===== src/rtl/kpn_fifo_channel.sv =====
// Bounded token FIFO between two KPN processes: registered occupancy flags,
// registered pop data, and sticky overflow/underflow error indicators.
module kpn_fifo_channel #(
    parameter int DATA_WIDTH = 16,
    parameter int DEPTH      = 8,
    parameter int ADDR_WIDTH = 3
) (
    input  logic                  clk,
    input  logic                  reset,
    input  logic                  wr,
    input  logic [DATA_WIDTH-1:0] data_in,
    input  logic                  rd,
    output logic [DATA_WIDTH-1:0] data_out,
    output logic                  data_valid,
    output logic                  full,
    output logic                  empty,
    output logic [ADDR_WIDTH:0]   count,
    output logic                  overflow,
    output logic                  underflow
);

    localparam logic [ADDR_WIDTH:0] CNT_MAX = (ADDR_WIDTH+1)'(DEPTH);

    logic [DATA_WIDTH-1:0] r_mem [DEPTH];
    logic [ADDR_WIDTH-1:0] r_wptr;
    logic [ADDR_WIDTH-1:0] r_rptr;
    logic [ADDR_WIDTH:0]   r_count;
    logic [DATA_WIDTH-1:0] r_data_out;
    logic                  r_data_valid;
    logic                  r_full;
    logic                  r_empty;
    logic                  r_overflow;
    logic                  r_underflow;

    logic                  w_pop;
    logic                  w_push;
    logic [ADDR_WIDTH:0]   w_count_next;

    // Accept decisions; a push into a full channel is allowed only alongside an accepted pop.
    assign w_pop  = rd && (r_count != {(ADDR_WIDTH+1){1'b0}});
    assign w_push = wr && (!r_full || w_pop);

    // Next occupancy from the accepted push/pop pair.
    always_comb begin
        w_count_next = r_count;
        case ({w_push, w_pop})
            2'b10:   w_count_next = r_count + {{ADDR_WIDTH{1'b0}}, 1'b1};
            2'b01:   w_count_next = r_count - {{ADDR_WIDTH{1'b0}}, 1'b1};
            default: w_count_next = r_count;
        endcase
    end

    // Token storage; not cleared on reset, stale slots are unreachable via the pointers.
    always_ff @(posedge clk) begin
        if (!reset && w_push) begin
            r_mem[r_wptr] <= data_in;
        end
    end

    // Pointers, occupancy, flags and pop data.
    always_ff @(posedge clk) begin
        if (reset) begin
            r_wptr       <= {ADDR_WIDTH{1'b0}};
            r_rptr       <= {ADDR_WIDTH{1'b0}};
            r_count      <= {(ADDR_WIDTH+1){1'b0}};
            r_data_out   <= {DATA_WIDTH{1'b0}};
            r_data_valid <= 1'b0;
            r_full       <= 1'b0;
            r_empty      <= 1'b1;
            r_overflow   <= 1'b0;
            r_underflow  <= 1'b0;
        end else begin
            if (w_push) begin
                r_wptr <= r_wptr + {{(ADDR_WIDTH-1){1'b0}}, 1'b1};
            end
            if (w_pop) begin
                r_rptr       <= r_rptr + {{(ADDR_WIDTH-1){1'b0}}, 1'b1};
                r_data_out   <= r_mem[r_rptr];
                r_data_valid <= 1'b1;
            end else begin
                r_data_valid <= 1'b0;
            end
            r_count <= w_count_next;
            r_full  <= (w_count_next == CNT_MAX);
            r_empty <= (w_count_next == {(ADDR_WIDTH+1){1'b0}});
            if (wr && !w_push) begin
                r_overflow <= 1'b1;
            end
            if (rd && !w_pop) begin
                r_underflow <= 1'b1;
            end
        end
    end

    assign data_out   = r_data_out;
    assign data_valid = r_data_valid;
    assign full       = r_full;
    assign empty      = r_empty;
    assign count      = r_count;
    assign overflow   = r_overflow;
    assign underflow  = r_underflow;

endmodule


===== config.mk =====
export PLATFORM = ihp-sg13g2
export DESIGN_NAME = kpn_fifo_channel
export DESIGN_NICKNAME = d
export VERILOG_FILES = /design/src/rtl/kpn_fifo_channel.sv
export SDC_FILE = /design/constraint.sdc
export NUM_CORES = 1
export LEC_CHECK = 0
export BUFFER_PORTS_ARGS = -buffer_cell sg13g2_buf_2
export CAP_MARGIN = 20
export CORE_MARGIN = 25
export CORE_UTILIZATION = 28
export DETAILED_ROUTE_END_ITERATION = 8
export PLACE_DENSITY = 0.46
export RECOVER_POWER = 50
export SYNTH_ARGS = -nofsm -noshare
export SYNTH_HDL_FRONTEND = slang
export SYNTH_SLANG_ARGS = --single-unit

===== constraint.sdc =====
create_clock -name clk -period 3.7 [get_ports clk]
set_input_delay 0 -clock clk [delete_from_list [all_inputs] [get_ports clk]]
set_output_delay 0 -clock clk [all_outputs]
set_load 0.1 [all_outputs]

# == Yosys cells after proc, flatten, opt, wreduce, memory -nomap -nowiden ==
# Memories as Yosys holds them, arrays and structs flattened. A register that Yosys moved wholly into a read port is not among the register bits.
# Index checks and enable logic that the tools add are counted.
# op_classes
n_addsub,4
multipliers,0
div_mod_pow,0
magnitude_cmp,0
eq_ne,3
shifts,0
n_mux,4
bitwise_logic,0
n_reduce_logical,12
# op_table
cell,count
$pmux 4 s2,1
$add 3x1->3 const B,2
$logic_and 1x1->1,5
$add 4x1->4 const B,1
$eq 4x4->1 const B,1
$logic_not 1->1,4
$logic_not 4->1,1
$reduce_bool 4->1,1
$sub 4x1->4 const B,1
$mux 1,3
$eq 2x1->1 const B,1
$eq 2x2->1 const B,1
$logic_or 1x1->1,1
# word_totals
ff_bits,15
latch_bits,0
mem_bits_rw,128
rom_bits,0
inputBits,20
output_inout_bits,25
mem_count,1
# mem_list
name,words,word_bits,read_ports,rd_ports_with_merged_regs,wr,line_no,rtl
r_mem,8,16,1,1,1,24,logic [DATA_WIDTH-1:0] r_mem [DEPTH];

# == Longest topological paths before layout ==
# Gate-level depths: netlist (run 1).
# depth
ltp_word,7
mapped_depth,8
mapped_depth_nobuf,4

# == Worst setup path after synthesis (run 1) ==
# Ideal clock, no wire load.
# synth_timing
path_kind,register to register
start,"reg r_count[2], in the netlist count[2]"
end,mem r_mem[3][10]
setup_ps,118
arrival_ps,1460
setup_slack_ps,2122
path_stages_with_launch,9
n_path_buf,4
cell_sequence,dfrbpq_1 > buf_16 > nor4_2 > o21ai_1 > buf_4 > nand4_1 > buf_8 > buf_16 > mux2_1
# synth_between
elab_chain_cells,7
# synth_rtl
item,line_no,rtl
"start, declared",27,logic [ADDR_WIDTH:0] r_count;
"start signal, assigned",65,r_count <= {(ADDR_WIDTH+1){1'b0}};
"start signal, assigned",83,r_count <= w_count_next;
$reduce_bool 4->1,40,assign w_pop = rd && (r_count != {(ADDR_WIDTH+1){1'b0}});
$logic_and 1x1->1,40,
$logic_or 1x1->1,41,assign w_push = wr && (!r_full || w_pop);
$logic_and 1x1->1,41,
$logic_and 1x1->1,55,if (!reset && w_push) begin
$mux 1,55,
$mux 1 (implied by the code),56,r_mem[r_wptr] <= data_in;
"end, declared",24,
# No other way between the ends.

# == Worst setup path after layout (run 1) ==
# Ends and elaborated chain as after synthesis.

==> reports/metrics.cfg, run 1 <==
[outcome]
status=complete, but fails checks
violations=max-fanout violations

[finish]
antenna-diode-count=0
final_util=0.3377
num-nets-final=798
areaGrowthSynthToFinish_pct=18.91
final_layout_size_suffix_gt1_frac=0.09395
final_cells=777

[critical_path]
required_ns=3.95
cp_max_fo=8
cp-start-kind=flop
end_kind=flop
critPathKind=flop to flop
worstPathArrival_ns=2.04

[detailed_routing]
vias=4382
wl_per_cell_um=31.69
drt-pass1-iter-count=4
ant_nets=0
drtIter0Drc=184
drc=0
wl_um=24620
viasPerCell=5.640

[sta]
drv_fanout=1
hold_violations=0
tightest_slew_ns=0.4531
setup_tns_ns=0
timing.fmax_mhz=557.3
clock_skew_ns=0.01904
fin_crit_sh=0.4850
final.min_clock_period_ns=1.794
finalSetupViolations=0
maxSlewViolCount=0
worst_slack_ns=1.906
rsz0062_at_grt=no
slew_headroom=0.8193

[clock_tree]
clkLatencyLatePin_ns=0.38
cts_sinks=159
cts_hold_buf=20
cts_root_buf=buf_8
tritoncts=built
cts_max_path_buffers=3
htree_num_levels=5
numCtsBuffers=49
clk_pin_slew_ns=0.02
cts_resized=0
cts_setup_buffers=0

[power]
switching_share=0.1855
p_leak_uw=2.106
combPwrFrac=0.116
p_int_uw=4249
power-per-cell-area_mw_per_mm2=319.3
power_frac_seq=0.527
clock_power_share=0.356
switching_power_uw=968.1
ir_drop_uv=2519

[yosys]
avgSynthCellArea_um2=26.28
netlist_area_mm2=0.01375
synth_warnings=1
seq_area_frac_synth=0.5667
synth_seq_cells=159
yosysTopAreaCell=dfrbpq_1
syn_inst=523
synth.distinct_cells=32
netlist_top_cells_area=dfrbpq_1 (57%), mux2_1 (17%), mux4_1 (8.9%)
synth_top_area_frac=0.5667

[global_route]
gr-total-overflow=0
grt_pass1_vias=4988
grt_pass1_wl_um=37160
grt_util_all_layers=0.04572
antenna_found_initial=0
grt_max_degree=17

[die]
dieArea_mm2=0.07375
start_util=0.2840
tapCellCount=0
die_x_um=271.6
ioPinCount=45
coreArea_mm2=0.04841
die_h_um=271.6
rows=58

[placed_design]
placed_cells=707
port_buffers=44
place_ws_ns=1.924
hpwl_um=17850
gp_congestion=0.4829

[min_path]
holdCritPathClass=input pin to flop

[flow_run]
drv_cap=0

## metal layers
| metal | track usage | wire (um) | vias up |
|---|---|---|---|
| Metal1 | - | - | 2388 |
| Metal2 | 0.1081 | 13230 | 1976 |
| Metal5 | 0 | 0 | - |
| Metal3 | 0.07768 | 11340 | 18 |
| Metal4 | 0 | 49 | 0 |
## stage by stage
step           instance area [um^2]  total power (uW)  hold slack [ns]
6_report                      16350              5219           0.1725
5_1_grt                       16350              5404           0.1771
4_1_cts                       16400              5265           0.1461
3_5_place_dp                  14570              3384           0.1778
3_3_place_gp                  14570              3374           0.1698
2_1_floorplan                 14890              3257           0.1655
## layout by cell type, fill, tap and decap left out, types with 3 or more instances in the layout
master / synthesis / layout
mux4_1: 32 / 32
nand3_1: 11 / 11
buf_1: 21 / 66
and4_1: 3 / 3
dfrbpq_1: 159 / 159
buf_16: 8 / 16
tiehi: 1 / 159
buf_8: 11 / 33
inv_1: 6 / 7
nor2_1: 11 / 11
o21ai_1: 35 / 35
nor2b_1: 7 / 7
a21oi_1: 21 / 21
mux2_1: 132 / 132
nand2b_1: 18 / 18
nor3_1: 4 / 4
nand2_1: 4 / 4
xnor2_1: 3 / 3
buf_2: 5 / 19
dlygate4sd3_1: 0 / 20
## power by group through the flow
stage          registers [uW]  logic (uW)  clock network, uW
3_3_place_gp             2770         605                  0
3_5_place_dp             2780         608                  0
5_1_grt                  2770         657               1970
6_report                 2750         607               1860
2_1_floorplan            2840         415                  0
4_1_cts                  2760         624               1880
## cells in the mapped netlist (all sizes together)
| cell type | count |
|---|---|
| nand4 | 2 |
| inv | 7 |
| and2 | 2 |
| nor3 | 4 |
| nor2 | 13 |
| xor2 | 2 |
| or3 | 1 |
| nand3 | 11 |
| or4 | 1 |
| and4 | 3 |
| nand2b | 18 |
| and3 | 2 |
| xnor2 | 3 |
| a221oi | 1 |
| dfrbpq | 159 |
| mux2 | 132 |
| nor4 | 2 |
| buf | 59 |
| a22oi | 1 |
| o21ai | 35 |
| mux4 | 32 |
| nand2 | 4 |
| tiehi | 1 |
| nor2b | 7 |
| a21oi | 21 |
## flip-flops by register name, summed over array words and instances (netlist names)
name and count:
data_valid 1, count 4, r_rptr 3, empty 1, underflow 1, overflow 1
r_wptr 3, r_mem 128, full 1, data_out 16
## area by class of cell
cell class	instances	area, um^2
fill	3021	32060
inverter	7	39.92
clock inverter	1	5.443
sequential	159	7789
tie	159	1154
timing repair buffer	105	978.0
clock buffer	49	1504
multi-input combinational	297	4875
## worst max-delay path, stage by stage, from the launching register on
cell,delay (ns)
dfrbpq_1,0.23
nor4_1,0.36
o21ai_1,0.23
buf_1,0.18
nand4_1,0.10
buf_1,0.33
mux2_1,0.24
## final timing paths
check                           slack (ns)  depth (start not counted)              startpoint                      to
worst max-delay path                  1.91                          6     count[2]$_SDFF_PP0_  r_mem[3][10]$_DFFE_PP_
worst max register to register        1.91                          6     count[2]$_SDFF_PP0_  r_mem[3][10]$_DFFE_PP_
worst min register to register        0.29                          2  underflow$_SDFFE_PP0P_  underflow$_SDFFE_PP0P_
worst min-delay path                  0.17                          3                   reset   data_valid$_SDFF_PP0_
## kinds of logic after synthesis
| group | Yosys count | synth area share |
|---|---|---|
| compound gates | 58 | 0.03880 |
| xor+xnor | 5 | 0.005280 |
| buf+inv | 66 | 0.07735 |
| flops | 159 | 0.5667 |
| mux | 164 | 0.2629 |
| other cells | 1 | 0.0005280 |
| simple gates | 70 | 0.04844 |
Power figures use the tool's default switching activity.
==> inputs of run 2 (changes only) <==
Clock period 3.7 ns to 1.8 ns, I/O delays scaled along.
==> run 2 against run 1 <==
  * The run still ends with max-fanout violations unresolved
  * Design area grew 1.2%
  * Clock skew shrank 0.012 ns
  * Count of clock-buffer cells in the layout stayed put
  * Sequential power rose by 110%
  * Sequential cell count is the same
  * Combinational power rose by 110%
  * Fmax grew 10%
  * Register-to-register slack got worse by 1.7 ns
  * Clock power up 110%
  * Non-clock buffer count grew 5
==> reports/metrics.cfg, run 2 (same netlist as run 1, synthesis figures left out) <==
[outcome]
status=complete, but fails checks
violations=max-fanout violations

[die]
start_util=0.2840  ; unchanged
rows=58  ; unchanged
tapCellCount=0  ; unchanged
coreArea_mm2=0.04841  ; unchanged
ioPinCount=45  ; unchanged
die_x_um=271.6  ; unchanged
dieArea_mm2=0.07375  ; unchanged
die_h_um=271.6  ; unchanged

[min_path]
holdCritPathClass=input pin to flop

[finish]
layout_common_cells=dfrbpq_1 (159), tiehi (159), mux2_1 (132), buf_1 (55), buf_8 (41)
final_layout_size_suffix_gt1_frac=0.1151  ; +0.02114
largest_register_ffs=128  ; unchanged
antenna-diode-count=0  ; unchanged
num-nets-final=803  ; +0.63%
areaGrowthSynthToFinish_pct=20.35
max_flop_register=r_mem
final_cell_area_mm2=0.01654  ; +1.2%

[global_route]
grt_util_all_layers=0.04558  ; -0.0001430
antenna_found_initial=0  ; unchanged
grt_pass1_vias=4913  ; -1.5%
grt_pass1_wl_um=37400  ; +0.66%
grt_max_degree=17  ; unchanged
gr-total-overflow=0  ; unchanged

[critical_path]
required_ns=2.05  ; -1.90 ns
cp-start-kind=flop
critPathMostFrequentCell=buf_1
critPathKind=flop to flop
worstPathArrival_ns=1.88  ; -0.16 ns
cpPeakStageDelay_ns=0.28  ; -0.08 ns
path_buf_inv=3  ; +1
end_kind=flop
worst_path_max_delay_cell=buf_1
cp_max_fo=8  ; unchanged
path_cells=nor4_2 -> o21ai_1 -> buf_1 -> buf_1 -> nand3_1 -> buf_1 -> mux2_1
path_delay_family=buffers and inverters

[clock_tree]
clkLatencyLatePin_ns=0.37  ; about the same
cts_max_path_buffers=3  ; unchanged
clk_pin_slew_ns=0.03  ; about the same
numCtsBuffers=49  ; unchanged
tritoncts=built
cts_root_buf=buf_8
htree_num_levels=5  ; unchanged
cts_sinks=159  ; unchanged

[detailed_routing]
wirelength_metal2_um=13330  ; +0.71%
metal3_length_um=11420  ; +0.70%
vias=4442  ; +1.4%
metal4_length_um=150  ; +210%
viasPerCell=5.680  ; +0.72%
drt-pass1-iter-count=4  ; unchanged
wl_per_cell_um=31.84  ; +0.48%
drtIter0Drc=120  ; -35%
drc=0  ; unchanged
wl_um=24900  ; +1.1%
ant_nets=0  ; unchanged

[placed_design]
dpl_cell_area_mm2=0.01477  ; +1.4%
gp_congestion=0.4753  ; -1.6%
hpwl_um=18300  ; +2.5%
port_buffers=44  ; unchanged

[flow_run]
drv_cap=0  ; unchanged

[sta]
setup_tns_ns=0  ; unchanged
rsz0062_at_grt=no
slew_headroom=0.8129  ; -0.006338
fin_crit_sh=0.9041  ; +0.4191
clock_skew_ns=0.007250  ; -0.01179 ns
drv_fanout=1  ; unchanged
final.min_clock_period_ns=1.627  ; -0.1671 ns
tightest_slew_ns=0.4690  ; +0.01589 ns
timing.fmax_mhz=614.5  ; +10%
finalSetupViolations=0  ; unchanged
hold_violations=0  ; unchanged
maxSlewViolCount=0  ; unchanged

[power]
ir_drop_uv=4702  ; +87%
power-per-cell-area_mw_per_mm2=650.3  ; +100%
p_leak_uw=2.092  ; -0.71%
total_power_uw=10760  ; +110%

## run 2: cell types whose count changed in the layout (fill, tap and decap cells not counted)
cell    before  now
buf_1       66   55
buf_2       19   26
buf_4        0    1
buf_8       33   41
nor4_1       2    1
nor4_2       0    1
## run 2: timing repair
action,4_1_cts,5_1_grt
hold buffers,20,0
setup buffers,0,0
resized for setup,0,2
endpoints found under the setup margin,0,5
endpoints found under the hold margin,140,0
## run 2: final timing paths
path,slack [ns],depth (start not counted),start,to
worst max-delay path,0.17,7,count[2]$_SDFF_PP0_,r_mem[6][5]$_DFFE_PP_
worst max register to register,0.17,7,count[2]$_SDFF_PP0_,r_mem[6][5]$_DFFE_PP_
worst min register to register,0.30,2,underflow$_SDFFE_PP0P_,underflow$_SDFFE_PP0P_
worst min-delay path,0.17,3,reset,data_valid$_SDFF_PP0_
## run 2: layout make-up
| cell class | instances | area [um^2] |
|---|---|---|
| fillers | 3058 | 31860 |
| flip-flops and latches | 159 | 7789 |
| multi-input cells | 297 | 4886 |
| clock buffers | 49 | 1504 |
| repair buffers | 110 | 1165 |
| tie cells | 159 | 1154 |
| inverters | 7 | 39.92 |
| clock inverters | 1 | 5.443 |
## run 2: where the power goes
part / switching, uW / internal [uW] / total (uW)
combinational: 616 / 646 / 1260
clock: 1190 / 2630 / 3830
sequential: 198 / 5470 / 5670
total: 2000 / 8750 / 10800
## run 2: routing by layer
layer	track usage	part of all wire
Metal2	0.1093	0.54
Metal3	0.07620	0.46
Metal4	0	0.0060
Metal5	0	0.00012
## run 2: stage by stage
stage	hold slack, ns	setup WS [ns]	util	std cells
after global routing	0.1633	0.02050	0.3418	782
after global placement	0.1767	0.1402	0.3050	712
after floorplan	0.1655	0.2220	-	681
final	0.1726	0.1727	0.3418	782
after CTS	0.1498	0.08215	0.3430	782
after detailed placement	0.1803	0.1024	0.3050	712
## run 2: worst min-delay path, cell delays in order
cell	delay, ns
dlygate4sd3_1	0.35
buf_2	0.11
nor2_1	0.05
==> inputs of run 3 (changes only) <==
Settings changed: CTS_BUF_LIST from default to sg13g2_buf_2 sg13g2_buf_4 sg13g2_buf_8.
==> run 3 against run 2 <==
  * The run still ends with max-fanout violations unresolved
  * Sequential cell count did not move
  * Clock skew grew 0.00082 ns
  * Hold slack improved by 0.069 ns
  * Count of clock-buffer cells in the layout did not move
  * Routed wire length shrank 0.57%
  * Sequential power is essentially flat
  * Critical path type unchanged
  * Total power decreased by 7.0%
  * Worst setup slack lost 0.0017 ns
  * Largest power group unchanged
  * Combinational power barely moved
  * Critical path depth shrank 1
==> reports/metrics.cfg, run 3 (same netlist as run 1, synthesis figures left out) <==
[sta]
maxSlewViolCount=0  ; unchanged
finalSetupViolations=0  ; unchanged
drv_fanout=1  ; unchanged
tightest_slew_ns=0.4788  ; +0.009773 ns
hold_ws_ns=0.2412  ; +0.06857 ns
final.min_clock_period_ns=1.629  ; +0.001663 ns
fin_crit_sh=0.9050  ; +0.0009239
hold_violations=0  ; unchanged
rsz0062_at_grt=no
setup_tns_ns=0  ; unchanged
clock_skew_ns=0.008065  ; +0.0008156 ns
slew_headroom=0.8090  ; -0.003897
timing.fmax_mhz=613.9  ; -0.10%

[detailed_routing]
metal4_length_um=217  ; +45%
ant_nets=0  ; unchanged
drtIter0Drc=119  ; -0.83%
drc=0  ; unchanged
viasPerCell=5.688  ; +0.14%
vias=4448  ; +0.14%
drt-pass1-iter-count=4  ; unchanged
metal3_length_um=11390  ; -0.28%
wirelength_metal2_um=13150  ; -1.3%
wl_um=24760  ; -0.57%
wl_per_cell_um=31.66  ; -0.57%

[global_route]
grt_max_degree=17  ; unchanged
grt_pass1_vias=4914  ; +0.020%
grt_util_all_layers=0.04538  ; -0.0001950
antenna_found_initial=0  ; unchanged
grt_pass1_wl_um=37330  ; -0.19%
gr-total-overflow=0  ; unchanged

[min_path]
holdCritPathClass=input pin to flop

[power]
p_leak_uw=2.104  ; +0.60%
power-per-cell-area_mw_per_mm2=617.8  ; -5.0%
ir_drop_uv=10220  ; +120%

[die]
die_h_um=271.6  ; unchanged
start_util=0.2840  ; unchanged
coreArea_mm2=0.04841  ; unchanged
dieArea_mm2=0.07375  ; unchanged
rows=58  ; unchanged
die_x_um=271.6  ; unchanged
tapCellCount=0  ; unchanged
ioPinCount=45  ; unchanged

[clock_tree]
clkLatencyLatePin_ns=0.30  ; -0.07 ns
cts_max_path_buffers=3  ; unchanged
clk_pin_slew_ns=0.03  ; about the same
cts_sinks=159  ; unchanged
tritoncts=built
numCtsBuffers=49  ; unchanged
cts_setup_buffers=0  ; unchanged
cts_root_buf=buf_8
htree_num_levels=5  ; unchanged

[critical_path]
worstPathArrival_ns=1.81  ; -0.07 ns
end_kind=flop
cp-start-kind=flop
cp_max_fo=8  ; unchanged
required_ns=1.98  ; -0.07 ns
critPathKind=flop to flop

[placed_design]
gp_congestion=0.4753  ; unchanged
hpwl_um=18300  ; unchanged
port_buffers=44  ; unchanged

[outcome]
violations=max-fanout violations
status=complete, but fails checks

[flow_run]
drv_cap=0  ; unchanged

[finish]
layout_common_cells=dfrbpq_1 (159), tiehi (159), mux2_1 (132), buf_8 (57), buf_1 (55)
largest_register_ffs=128  ; unchanged
max_flop_register=r_mem
final_layout_size_suffix_gt1_frac=0.1151  ; unchanged
areaGrowthSynthToFinish_pct=17.82
num-nets-final=803  ; unchanged
final_util=0.3346  ; -0.007196
antenna-diode-count=0  ; unchanged

## run 3: cell types whose count changed in the layout (fill, tap and decap cells not counted)
cell / before / now
buf_8: 41 / 57
buf_16: 16 / 0
## run 3: area by class of cell
cell class | count | area [um^2]
timing repair buffer | 110 | 1165
fill | 3078 | 32210
tie | 159 | 1154
clock buffer | 49 | 1156
inverter | 7 | 39.92
multi-input combinational | 297 | 4886
sequential | 159 | 7789
clock inverter | 1 | 5.443
## run 3: final timing paths
kind	start	end	slack, ns	cells after the start
worst max-delay path	count[2]$_SDFF_PP0_	r_mem[0][12]$_DFFE_PP_	0.17	6
worst min-delay path	reset	data_valid$_SDFF_PP0_	0.24	3
worst max register to register	count[2]$_SDFF_PP0_	r_mem[0][12]$_DFFE_PP_	0.17	6
worst min register to register	underflow$_SDFFE_PP0P_	underflow$_SDFFE_PP0P_	0.30	2
## run 3: report_power, final
group / switching [uW] / internal [uW] / total, uW
clock network: 1080 / 1990 / 3070
logic: 619 / 646 / 1260
registers: 198 / 5470 / 5670
total: 1900 / 8110 / 10000
## run 3: through the flow
stage | total power (uW) | setup WS [ns] | instance area [um^2] | cells
after CTS | 10100 | 0.08491 | 16240 | 781
after global routing | 10370 | 0.005336 | 16200 | 782
after detailed placement | 6982 | 0.1024 | 14770 | 712
final | 10010 | 0.1710 | 16200 | 782
after global placement | 6974 | 0.1402 | 14770 | 712
after floorplan | 6695 | 0.2220 | 14890 | 681
## run 3: per-layer routing
metal / vias up / track usage / part of all wire
Metal1: 2396 / - / -
Metal2: 2010 / 0.1084 / 0.53
Metal3: 42 / 0.07625 / 0.46
Metal4: 0 / 0 / 0.0088
Metal5: - / 0 / 0
## run 3: repair_timing
item                                   CTS  global route
setup endpoints to repair                0            14
gates resized for setup                  0             2
hold buffers                            19             1
endpoints found under the hold margin  132             1
## run 3: worst max-delay path, cell delays in order (launching register included)
cell	delay, ns
dfrbpq_1	0.26
nor4_2	0.11
o21ai_1	0.14
buf_1	0.20
nand3_1	0.45
buf_8	0.21
mux2_1	0.14
